**src/rtl/sbtr_pkg.sv**
```systemverilog
// Shared types and constants for the saboteur (SBTR) scan-chain loader.
// FSM state encoding, fault-injection mode codes and chain/word sizing helper.
package sbtr_pkg;

    typedef enum logic [2:0] {
        ST_IDLE,
        ST_LOAD,
        ST_SHIFT,
        ST_ARM,
        ST_COMPLETE
    } sbtr_state_t;

    localparam logic [1:0] FI_MODE_PERM0  = 2'd0;
    localparam logic [1:0] FI_MODE_PERM1  = 2'd1;
    localparam logic [1:0] FI_MODE_TRANS0 = 2'd2;
    localparam logic [1:0] FI_MODE_TRANS1 = 2'd3;

    // Number of descriptor words needed to fill the chain, ceil(chain_len/word_w).
    function automatic int words_per_chain(input int chain_len, input int word_w);
        return (chain_len + word_w - 1) / word_w;
    endfunction

endpackage

```
**src/rtl/sbtr_tfen_timer.sv**
```systemverilog
// Fault-window timer: counts cycles after DONE and produces the TFEn strobe.
// Static modes hold TFEn; transient modes pulse it once when the count reaches timeout.
module sbtr_tfen_timer
    import sbtr_pkg::*;
#(
    parameter int CNT_W = 32
) (
    input  logic             CLK,
    input  logic             RST,
    input  logic             clr,
    input  logic [1:0]       mode,
    input  logic [CNT_W-1:0] timeout,
    input  logic             arm,
    output logic             TFEn,
    output logic             expired
);

    logic [1:0]       mode_q;
    logic [CNT_W-1:0] tmo_q;
    logic [CNT_W-1:0] cnt;
    logic             trans;
    logic             hit;

    assign trans = (mode_q >= FI_MODE_TRANS0);
    // Extra bit keeps timeout==0 from ever matching cnt+1.
    assign hit   = (({1'b0, cnt} + (CNT_W+1)'(1)) == {1'b0, tmo_q});
    // Static modes finish as soon as the chain is armed.
    assign expired = !trans || (arm && (cnt == tmo_q));

    always_ff @(posedge CLK or negedge RST) begin
        if (!RST) begin
            mode_q <= FI_MODE_PERM0;
            tmo_q  <= '0;
            cnt    <= '0;
            TFEn   <= 1'b0;
        end else if (clr) begin
            mode_q <= mode;
            tmo_q  <= timeout;
            cnt    <= '0;
            TFEn   <= 1'b0;
        end else if (arm) begin
            if (cnt < tmo_q) cnt <= cnt + CNT_W'(1);
            TFEn <= trans ? hit : 1'b1;
        end
    end

endmodule

```
**src/rtl/sbtr_chain_loader.sv**
```systemverilog
// SBTR scan-chain driver: accepts a fault descriptor, serializes it onto EN/SI,
// packs SO into readback words, then arms the fault window through the TFEn timer.
module sbtr_chain_loader
    import sbtr_pkg::*;
#(
    parameter int CHAIN_LEN = 64,
    parameter int WORD_W    = 32,
    parameter int CNT_W     = 32
) (
    input  logic              CLK,
    input  logic              RST,
    input  logic              cfg_valid,
    output logic              cfg_ready,
    input  logic [1:0]        cfg_mode,
    input  logic [CNT_W-1:0]  cfg_timeout,
    input  logic              word_valid,
    output logic              word_ready,
    input  logic [WORD_W-1:0] word_data,
    input  logic              SO,
    output logic              EN,
    output logic              SI,
    output logic              DONE,
    output logic              TFEn,
    output logic              rb_valid,
    output logic [WORD_W-1:0] rb_data,
    output logic              busy
);

    localparam int NWORDS    = words_per_chain(CHAIN_LEN, WORD_W);
    localparam int LAST_BITS = CHAIN_LEN - (NWORDS - 1) * WORD_W;
    localparam int BW        = $clog2(WORD_W + 1);
    localparam int NW        = $clog2(NWORDS + 1);

    sbtr_state_t       state, state_nxt;
    logic              cfg_acc, word_acc, expired;
    logic              sh_wend, sh_last, rb_wend, rb_last;
    logic [WORD_W-1:0] shreg, rb_sr, rb_next;
    logic [BW-1:0]     sh_bit, rb_bit;
    logic [NW-1:0]     sh_wrd, rb_wrd;

    assign cfg_ready  = (state == ST_IDLE) || (state == ST_COMPLETE);
    assign word_ready = (state == ST_LOAD);
    assign busy       = (state == ST_LOAD) || (state == ST_SHIFT) || (state == ST_ARM);
    assign cfg_acc    = cfg_valid && cfg_ready;
    assign word_acc   = word_valid && word_ready;

    // Shift side counts bits driven; readback side lags by one cycle and counts bits captured.
    assign sh_wend = (sh_bit == BW'(WORD_W - 1));
    assign sh_last = (sh_wrd == NW'(NWORDS - 1)) && (sh_bit == BW'(LAST_BITS - 1));
    assign rb_wend = (rb_bit == BW'(WORD_W - 1));
    assign rb_last = (rb_wrd == NW'(NWORDS - 1)) && (rb_bit == BW'(LAST_BITS - 1));
    assign rb_next = rb_sr | (WORD_W'(SO) << rb_bit);

    always_ff @(posedge CLK or negedge RST) begin
        if (!RST) state <= ST_IDLE;
        else      state <= state_nxt;
    end

    always_comb begin
        state_nxt = state;
        case (state)
            ST_IDLE, ST_COMPLETE: if (cfg_acc) state_nxt = ST_LOAD;
            ST_LOAD:              if (word_acc) state_nxt = ST_SHIFT;
            ST_SHIFT: begin
                if (sh_last)      state_nxt = ST_ARM;
                else if (sh_wend) state_nxt = ST_LOAD;
            end
            ST_ARM:               if (expired) state_nxt = ST_COMPLETE;
            default:              state_nxt = ST_IDLE;
        endcase
    end

    always_ff @(posedge CLK or negedge RST) begin
        if (!RST) begin
            EN       <= 1'b0;
            SI       <= 1'b0;
            DONE     <= 1'b0;
            rb_valid <= 1'b0;
            rb_data  <= '0;
            rb_sr    <= '0;
            shreg    <= '0;
            sh_bit   <= '0;
            sh_wrd   <= '0;
            rb_bit   <= '0;
            rb_wrd   <= '0;
        end else begin
            rb_valid <= 1'b0;
            EN       <= (state == ST_SHIFT);
            SI       <= (state == ST_SHIFT) ? shreg[0] : 1'b0;
            if (cfg_acc) begin
                DONE   <= 1'b0;
                rb_sr  <= '0;
                sh_bit <= '0;
                sh_wrd <= '0;
                rb_bit <= '0;
                rb_wrd <= '0;
            end
            if (word_acc) shreg <= word_data;
            if (state == ST_SHIFT) begin
                shreg <= shreg >> 1;
                if (sh_wend) begin
                    sh_bit <= '0;
                    sh_wrd <= sh_wrd + NW'(1);
                end else begin
                    sh_bit <= sh_bit + BW'(1);
                end
            end
            if (state == ST_ARM) DONE <= 1'b1;
            // SO is valid for capture in every cycle the chain is actually shifting.
            if (EN) begin
                if (rb_wend || rb_last) begin
                    rb_valid <= 1'b1;
                    rb_data  <= rb_next;
                    rb_sr    <= '0;
                    rb_bit   <= '0;
                    rb_wrd   <= rb_wrd + NW'(1);
                end else begin
                    rb_sr  <= rb_next;
                    rb_bit <= rb_bit + BW'(1);
                end
            end
        end
    end

    sbtr_tfen_timer #(.CNT_W(CNT_W)) u_timer (
        .CLK     (CLK),
        .RST     (RST),
        .clr     (cfg_acc),
        .mode    (cfg_mode),
        .timeout (cfg_timeout),
        .arm     (DONE),
        .TFEn    (TFEn),
        .expired (expired)
    );

endmodule

```
**config.mk**
```make
export PLATFORM = ihp-sg13g2
export DESIGN_NAME = sbtr_chain_loader
export DESIGN_NICKNAME = d
export VERILOG_FILES = /design/src/rtl/sbtr_pkg.sv /design/src/rtl/sbtr_tfen_timer.sv /design/src/rtl/sbtr_chain_loader.sv
export SDC_FILE = /design/constraint.sdc
export NUM_CORES = 1
export LEC_CHECK = 0
export BUFFER_PORTS_ARGS = -buffer_cell sg13g2_buf_4
export CAP_MARGIN = 20
export CORE_ASPECT_RATIO = 1.2
export CORE_MARGIN = 20
export CORE_UTILIZATION = 59
export CTS_BUF_LIST = sg13g2_buf_4 sg13g2_buf_8 sg13g2_buf_16
export CTS_CLUSTER_SIZE = 6
export DETAILED_ROUTE_END_ITERATION = 16
export GPL_ROUTABILITY_DRIVEN = 1
export GPL_TIMING_DRIVEN = 1
export HOLD_SLACK_MARGIN = 0.12
export PLACE_DENSITY_LB_ADDON = 0.08
export SYNTH_ARGS = -nofsm -noshare
export SYNTH_HDL_FRONTEND = slang
export SYNTH_HIERARCHICAL = 1
export SYNTH_SLANG_ARGS = --single-unit
```
**constraint.sdc**
```tcl
create_clock -name CLK -period 2 [get_ports CLK]
set_clock_uncertainty 0.05 [all_clocks]
set_input_delay 0.3 -clock CLK [delete_from_list [all_inputs] [get_ports CLK]]
set_output_delay 0.3 -clock CLK [all_outputs]
set_load 0.1 [all_outputs]
```
# [Word level (Yosys, flattened, before mapping)]
# Cells that the tools add are included.
[totals] ramBits=0 word_cells=95 register_bits=186 latch_bits=0 output_inout_bits=40 rom_bits=0 memories=0 inputBits=71
[op_classes] n_bitwise=1 muxes=33 n_addsub=6 div=0 n_mul=0 magnitude_cmp=2 reduce_logical=22 eq_ne=14 n_shift=1
[op_table] op="2-to-1 mux 32 bit" count=8
[op_table] op="adder 32 x 1 -> 33 bit, second input constant" count=1
[op_table] op="equality test 33 x 32 -> 1 bit" count=1
[op_table] op="adder 32 x 1 -> 32 bit, second input constant" count=1
[op_table] op="equality test 32 bit" count=1
[op_table] op="< comparator 32 bit" count=1
[op_table] op="OR 32 bit" count=1
[op_table] op="left shift 1 x 6 -> 32 bit" count=1
[op_table] op="2-to-1 mux 6 bit" count=5
[op_table] op="2-to-1 mux 3 bit" count=5
[op_table] op="adder 6 x 1 -> 6 bit, second input constant" count=2
[op_table] op="equality test 6 x 5 -> 1 bit, second input constant" count=2
[op_table] op="2-to-1 mux 2 bit" count=6
[op_table] op="one-hot mux 3 bit (4 select lines)" count=1
[op_table] op="nonzero test 2 bit" count=6
[op_table] op="2-to-1 mux 1 bit" count=8
[op_table] op="equality test 3 x 2 -> 1 bit, second input constant" count=2
[op_table] op="logical AND 1 bit" count=5
[op_table] op="logical OR 1 bit" count=5
[op_table] op="adder 2 x 1 -> 2 bit, second input constant" count=2
[op_table] op="equality test 2 x 1 -> 1 bit, second input constant" count=2
[op_table] op="inequality test 2 bit, second input constant" count=2
[op_table] op="AND reduction 2 bit" count=2
[op_table] op="AND reduction 4 bit" count=1
[op_table] op="8 further kinds" count=8

# [Longest topological paths before layout]
# Gate-level depths: netlist (run 1).
[depth] word_depth=6 ltp_mapped=12 depth_no_buf=10

# [By module]
# The synthesis (run 1) kept the hierarchy.
[by_module_without_submodules] mod="sbtr_chain_loader" area_per_inst_um2=9518.3 cells_each=517 instances=1
[by_module_without_submodules] mod="sbtr_tfen_timer" area_per_inst_um2=8776.1 cells_each=579 instances=1

# [Worst setup path before layout (run 1)]
# OpenSTA, ideal clock, no wires.
[synth_path] kind="register -> register" from="reg u_timer.cnt[0]" to="reg u_timer.TFEn" path_stages_with_launch=11 t_arrival_ns=1.580 synth_period_minus_slack_ns=1.747 setup_time_ns=0.117 slack_ns=0.253 path_cell_list="dfrbpq_1 buf_16 and4_1 buf_8 nand3_1 nor4_2 nand4_1 mux2_1 o21ai_1 nor4_1 a21o_1"
[synth_via] elab_chain_len=5
[synth_lines] element="start: declaration" line="sbtr_tfen_timer.sv:20" rtl="logic [CNT_W-1:0] cnt;"
[synth_lines] element="start signal: assignment" line="sbtr_tfen_timer.sv:42" rtl="if (cnt < tmo_q) cnt <= cnt + CNT_W'(1);"
[synth_lines] element="adder 32 x 1 -> 33 bit" line="sbtr_tfen_timer.sv:26" rtl="assign hit = (({1'b0, cnt} + (CNT_W+1)'(1)) == {1'b0, tmo_q});"
[synth_lines] element="equality test 33 x 32 -> 1 bit" line="sbtr_tfen_timer.sv:26"
[synth_lines] element="2-to-1 mux 1 bit" line="sbtr_tfen_timer.sv:43" rtl="TFEn <= trans ? hit : 1'b1;"
[synth_lines] element="2-to-1 mux 1 bit" line="sbtr_tfen_timer.sv:41" rtl="end else if (arm) begin"
[synth_lines] element="2-to-1 mux 1 bit" line="sbtr_tfen_timer.sv:36" rtl="end else if (clr) begin"
[synth_lines] element="end signal: assignment" line="sbtr_tfen_timer.sv:43"
[synth_lines] element="end: declaration" line="sbtr_tfen_timer.sv:14" rtl="output logic TFEn,"
# Every way passes these cells. The select of a mux whose other input is x is not followed.
# A chain may end at the register's enable or synchronous reset.

# [Final worst setup path (run 1)]
[layout_path] from="reg u_timer.cnt[12]" to="reg state[0]"
[layout_via] elab_chain_len=5
[layout_lines] element="equality test 32 bit" line="sbtr_tfen_timer.sv:28" rtl="assign expired = !trans || (arm && (cnt == tmo_q));"
[layout_lines] element="logical AND 1 bit" line="sbtr_tfen_timer.sv:28"
[layout_lines] element="logical OR 1 bit" line="sbtr_tfen_timer.sv:28"
[layout_lines] element="named net expired" line="sbtr_chain_loader.sv:35" rtl="logic cfg_acc, word_acc, expired;"
[layout_lines] element="inequality test 2 bit (no source line)"
[layout_lines] element="AND reduction 4 bit (no source line)"
[layout_lines] element="end signal: assignment" line="sbtr_chain_loader.sv:56" rtl="else state <= state_nxt;"
[layout_lines] element="end: declaration" line="sbtr_chain_loader.sv:34" rtl="sbtr_state_t state, state_nxt;"
# The timed path passes the listed nets, and every way through them passes these cells.

==> results of run 1 <==
[cells by family after synthesis]
logic type,share of synthesized area
flip-flops,0.490
buffers and inverters,0.0820
AO/OA/AOI/OAI,0.109
AND/OR/NAND/NOR,0.210
XOR/XNOR,0.0397
multiplexers,0.0695
[layer usage]
metal	up-vias	part of all wire
Metal1	4409	-
Metal2	3751	0.54
Metal3	131	0.44
Metal4	0	0.020
Metal5	-	0
[Yosys cell counts, types with 2 or more instances]
cell / instances / area, µm²
dfrbpq_1: 183 / 8960
nor2_1: 106 / 769
inv_1: 83 / 452
a21oi_1: 73 / 662
o21ai_1: 70 / 635
mux2_1: 69 / 1250
nor2b_1: 58 / 526
nand3_1: 53 / 481
nand2_1: 44 / 319
nand2b_1: 43 / 390
a221oi_1: 39 / 566
buf_2: 39 / 354
nand4_1: 37 / 403
buf_1: 31 / 225
xor2_1: 26 / 377
xnor2_1: 24 / 348
nor3_1: 19 / 172
and2_1: 15 / 136
buf_4: 12 / 174
buf_8: 10 / 236
and3_1: 9 / 114
and4_1: 6 / 87.1
a21o_1: 5 / 63.5
a22oi_1: 5 / 54.2
nand3b_1: 5 / 63.5
nor4_1: 5 / 54.4
nor4_2: 5 / 109
or2_1: 5 / 45.4
nor2_2: 3 / 32.7
nor3_2: 3 / 49.0
inv_2: 2 / 14.5
or3_1: 2 / 25.4
or3_2: 2 / 29.0
[power by group through the flow]
stage | sequential, W | clock, W | combinational (W)
after CTS | 0.00641 | 0.00358 | 0.00311
after floorplan | 0.00639 | 0 | 0.00243
after global routing | 0.00649 | 0.00374 | 0.00346
after detailed placement | 0.00644 | 0 | 0.00302
after global placement | 0.00643 | 0 | 0.00296
final | 0.00641 | 0.00354 | 0.00314
[sequential cells by signal (all words and copies together), names as in the netlist, 2 cells and up]
signal         flops
u_timer/tmo_q     32
rb_data           32
shreg             32
u_timer/cnt       32
rb_sr             32
sh_wrd             2
sh_bit             6
rb_bit             6
state              3
[timing repair]
item | 4_1_cts | 5_1_grt
hold buffers | 67 | 0
setup buffers | 0 | 4
setup endpoints to repair | 0 | 2
endpoints found under the hold margin | 67 | 0
[metrics by stage]
stage / utilization / power (W)
2_1_floorplan: - / 0.00882
3_3_place_gp: 0.653 / 0.00939
3_5_place_dp: 0.653 / 0.00946
4_1_cts: 0.741 / 0.0131
5_1_grt: 0.742 / 0.0137
6_report: 0.742 / 0.0131
[critical path: cells and delay by family (launching register included)]
family,cells,cell delay [ns]
AND/OR/NAND/NOR,7,1.03
XOR/XNOR,1,0.17
flip-flops,1,0.25
AO/OA/AOI/OAI,2,0.28
[how the worst max path moves through the flow]
| stage | from | slack, ns | cells after the start | endpoint |
|---|---|---|---|---|
| 2_1_floorplan | u_timer/cnt[0]$_DFFE_PN0P_ | 0.25 | 10 | u_timer/TFEn$_DFFE_PN0P_ |
| 3_3_place_gp | u_timer/cnt[30]$_DFFE_PN0P_ | 0.17 | 10 | state[0]$_DFFE_PN0P_ |
| 3_5_place_dp | u_timer/cnt[0]$_DFFE_PN0P_ | 0.13 | 8 | u_timer/TFEn$_DFFE_PN0P_ |
| 4_1_cts | u_timer/cnt[0]$_DFFE_PN0P_ | 0.12 | 8 | u_timer/TFEn$_DFFE_PN0P_ |
| 5_1_grt | u_timer/cnt[12]$_DFFE_PN0P_ | -0.02 | 10 | state[0]$_DFFE_PN0P_ |
| 6_report | u_timer/cnt[12]$_DFFE_PN0P_ | 0.10 | 10 | state[0]$_DFFE_PN0P_ |
[layout make-up]
type	count	area, µm²
clock buffer	49	1500
multi-input combinational	735	7830
inverter	85	466
sequential	183	8960
fill	1296	7830
timing repair buffer	300	3660
clock inverter	9	49.0
==> metrics.md, run 1 <==
| Metric | Value |
|---|---|
| Metal4 WL | 672 µm |
| Site row count | 50 |
| Cell Area, Synth | 18300 µm² |
| Total CTS buffers | 49 |
| Vias in the first global route | 8585 |
| Vias/cell | 6.09 |
| Final Instance Area | 22500 µm² |
| Switching power | 0.00330 W |
| Synth cell types | 38 |
| Gate Count Post-Synth | 1096 |
| Share of cells above drive strength 1 | 0.137 |
| Dpl hpwl | 24200 µm |
| Worst-path cell chain | xnor2_1 > nand4_1 > or3_1 > nor4_2 > nand4_1 > o21ai_1 > nand2_1 > o21ai_1 > nor3_1 > or3_2 |
| Post-synthesis area per instance | 16.7 µm² |
| I/O pin count | 111 |
| Grt total ovfl | 0 |
| Most crowded layer after global routing | Metal2 |
| R2r worst-path depth | 10 |
| Crit-path max FO | 7 |
| Metal3 GRT Util | 0.152 |
| Worst Path Required | 2.20 ns |
| Commonest non-fill, non-tap cells in the layout | 183 x dfrbpq_1, 114 x buf_1, 110 x buf_4, 106 x nor2_1, 92 x inv_1 |
| Max H-tree Level | 5 |
| Via count | 8291 |
| Die height | 233 µm |
| Worst EP arrival | 2.10 ns |
| YS warnings | 4 |
| DP Worst Slack | 0.129 ns |
| Max-cap check violation count | 0 |
| Kind of critical path | reg2reg |
| Fin crit period | 1.90 ns |
| Wire per inst | 24.3 µm |
| 1st-pass router iterations | 4 |
| Hold slack | 0.140 ns |
| Finished Layout Cells | 1361 |
| Max clock buf depth | 3 |
| Clk Latency, worst-skew pair | 0.37 ns |
| Ant diodes | 0 |
| Die W | 201 µm |
| Worst-path clk slew | 0.03 ns |
| Failing checks | max-fanout violations |
| R2r startpoint | u_timer/cnt[12]$_DFFE_PN0P_ |
| Metal4 usage | 0 |
| Final period util | 0.950 |
| Final nets | 1425 |
| Power per cell area | 582 nW/µm² |
| P_int | 0.00979 W |
| Syn Nets | 1167 |
| GRT Total Usage | 0.0961 |
| Crit Reg-Reg Endpoint | state[0]$_DFFE_PN0P_ |
| Leading cell type in the layout, fill and taps excluded | dfrbpq_1 |
| Grt Metal2 use | 0.241 |
| Slowest cell on crit path | dfrbpq_1 |
| P&R area growth vs syn | 22.8% |
| Slew Limit Fails | 0 |
| Worst reg2reg setup slack | 0.10 ns |
| Initial antenna violation count | 0 |
| Clock share of power | 0.270 |
| Worst Slack Setup Final | 0.101 ns |
| Die area | 46800 µm² |
| Pin count of the biggest net entering global routing | 17 |
| Port bufs | 109 |
| Register share of total power | 0.490 |
| Clock Sinks | 183 |
| Setup TNS | 0 ns |
| DRC Markers | 0 |
| TritonCTS clock tree | built |
| Max-fanout violation count | 1 |
| Initial Util | 0.604 |
| Worst VDD drop | 0.0154 V |
| Min-delay src | cfg_valid |
| Critical Path Start Type | register |
| Worst Setup End Kind | register |
| Tap cells | 0 |
| Hold Vio Cnt, Final | 0 |
| Inst Count DP | 1232 |
| Lkg Pwr | 667 nW |
| Clock root cell | buf_8 |
| Post-DP Area | 19800 µm² |
| Routed Antenna Nets | 0 |
| Slew margin rel. | 0.782 |
| Switching Share | 0.252 |
| Post-CTS sizing | 0 |
| Comb pwr share | 0.240 |
| Fmax | 0.526 GHz |
| DR WL Metal3 | 14500 µm |
| Metal2 wire length | 17900 µm |
| Main synth FF type | dfrbpq_1 |
| Final WL | 33100 µm |
| CP peak stage delay | 0.25 ns |
| GPL Wtd Cong | 0.507 |
| Number of synthesized register bits | 183 |
| Core area | 30300 µm² |
| Slew @ Worst Pin | 0.547 ns |
| Final setup fails | 0 |
| Worst hold path type | in2reg |
| Hold path endpoint | state[2]$_DFFE_PN0P_ |
| Initial DRC Count | 455 |
| Hold Path Stages | 4 |
| Sequential-to-total area share from yosys stat | 0.490 |
| Status | complete, but fails checks |
| Global-route wire length before repair | 54000 µm |
Power figures use the tool's default switching activity.
==> run 2: changes to the inputs <==
--- a/config.mk
+++ b/config.mk
@@ -9,7 +9,7 @@
 export CAP_MARGIN = 20
 export CORE_ASPECT_RATIO = 1.2
 export CORE_MARGIN = 20
-export CORE_UTILIZATION = 59
+export CORE_UTILIZATION = 50
 export CTS_BUF_LIST = sg13g2_buf_4 sg13g2_buf_8 sg13g2_buf_16
 export CTS_CLUSTER_SIZE = 6
 export DETAILED_ROUTE_END_ITERATION = 16
==> run 2 against run 1 <==
Against the previous run:
- the run still ends with max-fanout violations unresolved
- maximum frequency is 1.0% higher
- critical path depth is 1 higher
- register-to-register slack better by 0.02 ns
- highest routed layer is now Metal5
- global-route usage is 0.97 points lower
- die area is 15% higher
- worst setup slack better by 0.020 ns
==> metrics.md, run 2 (synthesis results as in run 1) <==
| Metric | Value |
|---|---|
| Worst-path cell chain | xnor2_1 > nand4_1 > or3_1 > nor4_2 > nand4_1 > o21ai_1 > buf_2 > nand2_1 > o21ai_1 > nor3_1 > or3_2 |
| Pin count of the biggest net entering global routing | 17 (unchanged) |
| GPL Wtd Cong | 0.510 (+0.55%) |
| Power per cell area | 580 nW/µm² (-0.29%) |
| Worst hold path type | in2reg |
| Final period util | 0.940 (-0.00977) |
| Failing checks | max-fanout violations |
| Site row count | 54 (+8.0%) |
| Worst Path Required | 2.20 ns (about the same) |
| Max-cap check violation count | 0 (unchanged) |
| Total CTS buffers | 49 (unchanged) |
| Wire per inst | 24.8 µm (+1.9%) |
| Vias/cell | 6.06 (-0.58%) |
| Grt total ovfl | 0 (unchanged) |
| Routed Antenna Nets | 0 (unchanged) |
| Global-route wire length before repair | 54800 µm (+1.4%) |
| Dpl hpwl | 25600 µm (+5.9%) |
| Core area | 35600 µm² (+17%) |
| Commonest non-fill, non-tap cells in the layout | 183 x dfrbpq_1, 124 x buf_1, 111 x buf_4, 106 x nor2_1, 92 x inv_1 |
| Worst VDD drop | 0.00762 V (-50%) |
| Final setup fails | 0 (unchanged) |
| Worst Setup End Kind | register |
| Initial DRC Count | 408 (-10%) |
| Slew Limit Fails | 0 (unchanged) |
| RSZ-0062 raised after global routing | false |
| Die area | 53600 µm² (+15%) |
| Max clock buf depth | 3 (unchanged) |
| Kind of critical path | reg2reg |
| CP top delay family | simple AND/OR/NAND/NOR gates |
| Max-fanout violation count | 1 (unchanged) |
| Slew @ Worst Pin | 0.467 ns (-0.0807 ns) |
| Tap cells | 0 (unchanged) |
| Final WL | 34200 µm (+3.2%) |
| Worst-path clk slew | 0.03 ns (about the same) |
| Die height | 250 µm (+7.1%) |
| TritonCTS clock tree | built |
| Critical path launch point | u_timer/cnt[13]$_DFFE_PN0P_ |
| Worst Path Buf+Inv | 1 (+1) |
| Min-delay src | word_valid |
| I/O pin count | 111 (unchanged) |
| Crit-path max FO | 8 (+1) |
| 1st-pass router iterations | 4 (unchanged) |
| Slew margin rel. | 0.814 (+0.0322) |
| P&R area growth vs syn | 23.5% |
| Initial Util | 0.514 (-0.0894) |
| Share of cells above drive strength 1 | 0.140 (+0.00339) |
| GRT Total Usage | 0.0864 (-0.00966) |
| Slowest cell on crit path | dfrbpq_1 |
| Leading cell type in the layout, fill and taps excluded | dfrbpq_1 |
| Initial antenna violation count | 0 (unchanged) |
| R2r startpoint | u_timer/cnt[13]$_DFFE_PN0P_ |
| Status | complete, but fails checks |
| Fmax | 0.532 GHz (+1.0%) |
| Critical Path Start Type | register |
| Vias in the first global route | 8550 (-0.41%) |
| Port bufs | 109 (unchanged) |
| Pwr Total | 0.0131 W (+0.26%) |
| Clock root cell | buf_8 |
| Worst EP arrival | 2.08 ns (-0.02 ns) |
| Worst reg2reg setup slack | 0.12 ns (+0.02 ns) |
| Setup TNS | 0 ns (unchanged) |
| CP peak stage delay | 0.28 ns (+0.03 ns) |
| Die W | 215 µm (+6.9%) |
| Ant diodes | 0 (unchanged) |
| Max H-tree Level | 5 (unchanged) |
| Fin crit period | 1.88 ns (-0.0195 ns) |
| # fillers | 1805 (+39%) |
| DRC Markers | 0 (unchanged) |
| Clk Latency, worst-skew pair | 0.37 ns (about the same) |
| Via count | 8346 (+0.66%) |
| Clock Sinks | 183 (unchanged) |
| Final nets | 1442 (+1.2%) |
| Lkg Pwr | 970 nW (+45%) |
| Hold Vio Cnt, Final | 0 (unchanged) |
run 2: final cells by class:
type / instances / area (µm²) / area share
clock inverter: 9 / 49.0 / 0.00217
sequential: 183 / 8960 / 0.397
clock buffer: 49 / 1500 / 0.0666
timing repair buffer: 317 / 3780 / 0.167
inverter: 85 / 466 / 0.0206
multi-input combinational: 735 / 7830 / 0.347
run 2: final timing paths:
path,depth (start not counted),end
worst max register to register,11,state[0]$_DFFE_PN0P_
worst min-delay path,5,state[1]$_DFFE_PN0P_
worst max-delay path,11,state[0]$_DFFE_PN0P_
worst min register to register,2,rb_sr[31]$_DFFE_PN0P_
min in group asynchronous,2,shreg[18]$_DFFE_PN0P_
max in group asynchronous,5,u_timer/mode_q[1]$_DFFE_PN0P_
run 2: metal layers:
layer,track usage,part of all wire,wire length [µm]
Metal4,0.00214,0.022,751
Metal2,0.218,0.54,18400
Metal3,0.134,0.44,15100
Metal5,0,0.00012,4
run 2: repair_timing:
| action | 4_1_cts | 5_1_grt |
|---|---|---|
| setup buffers | 0 | 3 |
| hold endpoints to repair | 68 | 0 |
| gates resized for setup | 0 | 2 |
| hold buffers | 68 | 0 |
| setup endpoints to repair | 0 | 11 |
run 2: through the flow:
stage	setup WS [ns]	hold slack [ns]	instances	util	cell area, µm²
2_1_floorplan	0.253	0.197	1096	-	18300
3_5_place_dp	0.119	0.215	1249	0.560	19900
6_report	0.120	0.219	1378	0.635	22600
4_1_cts	0.106	0.201	1375	0.634	22600
5_1_grt	0.00227	0.226	1378	0.635	22600
3_3_place_gp	0.132	0.207	1249	0.560	19900
run 2: worst reg2reg max path: stages, from the launching register on:
cell,delay [ns]
dfrbpq_1,0.28
xnor2_1,0.14
nand4_1,0.17
or3_1,0.19
nor4_2,0.19
nand4_1,0.19
o21ai_1,0.13
buf_2,0.10
nand2_1,0.05
o21ai_1,0.05
nor3_1,0.05
or3_2,0.16
run 2: report_power, final:
part	switching [W]	internal [W]
combinational	0.00176	0.00142
clock	0.00114	0.00239
sequential	0.000393	0.00601
total	0.00330	0.00982
==> run 3: changes to the inputs <==
--- a/config.mk
+++ b/config.mk
@@ -9,7 +9,7 @@
 export CAP_MARGIN = 20
 export CORE_ASPECT_RATIO = 1.2
 export CORE_MARGIN = 20
-export CORE_UTILIZATION = 50
+export CORE_UTILIZATION = 45
 export CTS_BUF_LIST = sg13g2_buf_4 sg13g2_buf_8 sg13g2_buf_16
 export CTS_CLUSTER_SIZE = 6
 export DETAILED_ROUTE_END_ITERATION = 16
==> constraint.sdc (replaced) <==
create_clock -name CLK -period 1.8 [get_ports CLK]
set_clock_uncertainty 0.05 [all_clocks]
set_input_delay 0.27 -clock CLK [delete_from_list [all_inputs] [get_ports CLK]]
set_output_delay 0.27 -clock CLK [all_outputs]
set_load 0.1 [all_outputs]
==> run 3 against run 2 <==
Against the previous run:
- critical endpoint unchanged
- worst hold slack worse by 0.062 ns
- worst setup slack got worse by 0.086 ns
- critical path type unchanged
- power increased by 12%
- global-route usage fell by 0.55 points
- utilization fell by 5.2 points
- largest power group unchanged
- first-iteration DRC count down 2.7%
- routed wire length is 3.6% higher
- maximum frequency rose by 6.4%
- die area up 9.1%
- the run still ends with max-fanout violations unresolved
==> metrics.md, run 3 (synthesis results as in run 1) <==
| Metric | Value |
|---|---|
| Initial Util | 0.462 (-0.0525) |
| Initial antenna violation count | 0 (unchanged) |
| Die W | 224 µm (+4.4%) |
| Lkg Pwr | 1190 nW (+23%) |
| Wire per inst | 24.8 µm (about the same) |
| Power per cell area | 637 nW/µm² (+9.7%) |
| Slowest cell on crit path | dfrbpq_2 |
| Kind of critical path | reg2reg |
| Inst Count DP | 1286 (+3.0%) |
| Max-fanout violation count | 1 (unchanged) |
| Worst Slack Setup Final | 0.0339 ns (-0.0862 ns) |
| Max clock buf depth | 3 (unchanged) |
| Dpl hpwl | 26300 µm (+2.7%) |
| Leading cell type in the layout, fill and taps excluded | dfrbpq_1 |
| Metal2 wire length | 18500 µm (+0.97%) |
| Hold Vio Cnt, Final | 0 (unchanged) |
| Die area | 58500 µm² (+9.1%) |
| Max-cap check violation count | 0 (unchanged) |
| Vias/cell | 5.96 (-1.6%) |
| Worst Path Required | 2.00 ns (-0.20 ns) |
| Pin count of the biggest net entering global routing | 17 (unchanged) |
| Core area | 39600 µm² (+11%) |
| Port bufs | 109 (unchanged) |
| Vias in the first global route | 8943 (+4.6%) |
| Fin crit period | 1.77 ns (-0.114 ns) |
| CP peak stage delay | 0.20 ns (-0.08 ns) |
| P&R area growth vs syn | 26.3% |
| Grt total ovfl | 0 (unchanged) |
| Final setup fails | 0 (unchanged) |
| Global-route wire length before repair | 56700 µm (+3.4%) |
| Clk Latency, worst-skew pair | 0.37 ns (about the same) |
| Worst hold path type | in2async |
| GRT Total Usage | 0.0809 (-0.00550) |
| TritonCTS clock tree | built |
| Final period util | 0.981 (+0.0412) |
| Share of cells above drive strength 1 | 0.162 (+0.0217) |
| Via count | 8513 (+2.0%) |
| Status | complete, but fails checks |
| Fmax | 0.566 GHz (+6.4%) |
| Commonest non-fill, non-tap cells in the layout | 171 x dfrbpq_1, 158 x buf_1, 114 x buf_4, 104 x nor2_1, 91 x inv_1 |
| Crit-path max FO | 4 (-4) |
| Worst Path Buf+Inv | 0 (-1) |
| Final nets | 1492 (+3.5%) |
| Failing checks | max-fanout violations |
| Tap cells | 0 (unchanged) |
| Worst EP arrival | 1.97 ns (-0.11 ns) |
| Max H-tree Level | 5 (unchanged) |
| Final WL | 35400 µm (+3.6%) |
| Metal4 WL | 651 µm (-13%) |
| Total CTS buffers | 49 (unchanged) |
| RSZ-0062 raised after global routing | true |
| Routed Antenna Nets | 0 (unchanged) |
| Die height | 261 µm (+4.5%) |
| Slew @ Worst Pin | 0.424 ns (-0.0427 ns) |
| Worst VDD drop | 0.0127 V (+67%) |
| Worst Setup End Kind | register |
| Clock root cell | buf_8 |
| Worst-path cell chain | xnor2_1 > nand4_1 > or3_1 > nor4_2 > nand4_1 > o21ai_1 > nand2_1 > o21ai_1 > nor3_1 > or3_2 |
| DRC Markers | 0 (unchanged) |
| Ant diodes | 0 (unchanged) |
| 1st-pass router iterations | 4 (unchanged) |
| Finished Layout Cells | 1428 (+3.6%) |
| GPL Wtd Cong | 0.531 (+4.2%) |
| DP Worst Slack | 0.00195 ns (-0.117 ns) |
| Initial DRC Count | 397 (-2.7%) |
| Clock Sinks | 183 (unchanged) |
| Slew margin rel. | 0.831 (+0.0170) |
| DR WL Metal3 | 16200 µm (+7.6%) |
| I/O pin count | 111 (unchanged) |
| Critical Path Start Type | register |
| Slew Limit Fails | 0 (unchanged) |
| CP top delay family | simple AND/OR/NAND/NOR gates |
| Site row count | 57 (+5.6%) |
| Worst-path clk slew | 0.03 ns (about the same) |
-- run 3: cell count changes in the layout (fill, tap and decap cells not counted), moves of 2 or more --
cell	previous run	this run
buf_4	111	114
dfrbpq_1	183	171
buf_2	12	22
nor2_1	106	104
buf_8	35	39
nor2b_1	57	55
nor2b_2	1	3
buf_1	124	158
dfrbpq_2	0	12
nor2_2	3	5
-- run 3: what timing repair did --
action | 4_1_cts | 5_1_grt
setup buffers | 2 | 15
setup endpoints to repair | 5 | 27
gates resized for setup | 0 | 41
pin swaps | 4 | 40
hold buffers | 67 | 0
hold endpoints to repair | 68 | 0
-- run 3: final timing paths --
kind | startpoint | end | slack, ns | depth (start not counted)
worst min register to register | sh_bit[5]$_DFFE_PN0P_ | sh_bit[5]$_DFFE_PN0P_ | 0.22 | 2
max in group asynchronous | RST | rb_data[27]$_DFFE_PN0P_ | 1.03 | 4
worst max-delay path | u_timer/cnt[13]$_DFFE_PN0P_ | state[0]$_DFFE_PN0P_ | 0.03 | 10
worst max register to register | u_timer/cnt[13]$_DFFE_PN0P_ | state[0]$_DFFE_PN0P_ | 0.03 | 10
worst min-delay path | RST | shreg[31]$_DFFE_PN0P_ | 0.16 | 2
min in group CLK | word_valid | state[1]$_DFFE_PN0P_ | 0.19 | 5
-- run 3: through the flow --
step | area [µm²] | hold slack [ns] | setup TNS (ns) | utilization | total power [W]
2_1_floorplan | 18300 | 0.197 | 0 | - | 0.00980
6_report | 23100 | 0.157 | 0 | 0.583 | 0.0147
5_1_grt | 23100 | 0.137 | -0.599 | 0.583 | 0.0154
3_5_place_dp | 20200 | 0.214 | 0 | 0.510 | 0.0106
4_1_cts | 22900 | 0.153 | 0 | 0.577 | 0.0147
3_3_place_gp | 20200 | 0.209 | 0 | 0.510 | 0.0106
-- run 3: metal layers --
metal   share of wire  global-route usage
Metal4          0.018             0.00120
Metal3           0.46               0.134
Metal2           0.52               0.194
Metal5              0                   0
-- run 3: area by class of cell --
type / count / area (µm²)
Clock inverter: 9 / 49.0
Timing Repair Buffer: 367 / 4240
Sequential cell: 183 / 8990
Multi-Input combinational cell: 735 / 7870
Inverter: 85 / 468
Fill cell: 2120 / 16500
Clock buffer: 49 / 1500
-- run 3: report_power, final --
group,total [W],switching [W],internal [W]
Combinational,0.00365,0.00201,0.00164
Sequential,0.00712,0.000432,0.00669
Clock,0.00395,0.00130,0.00265
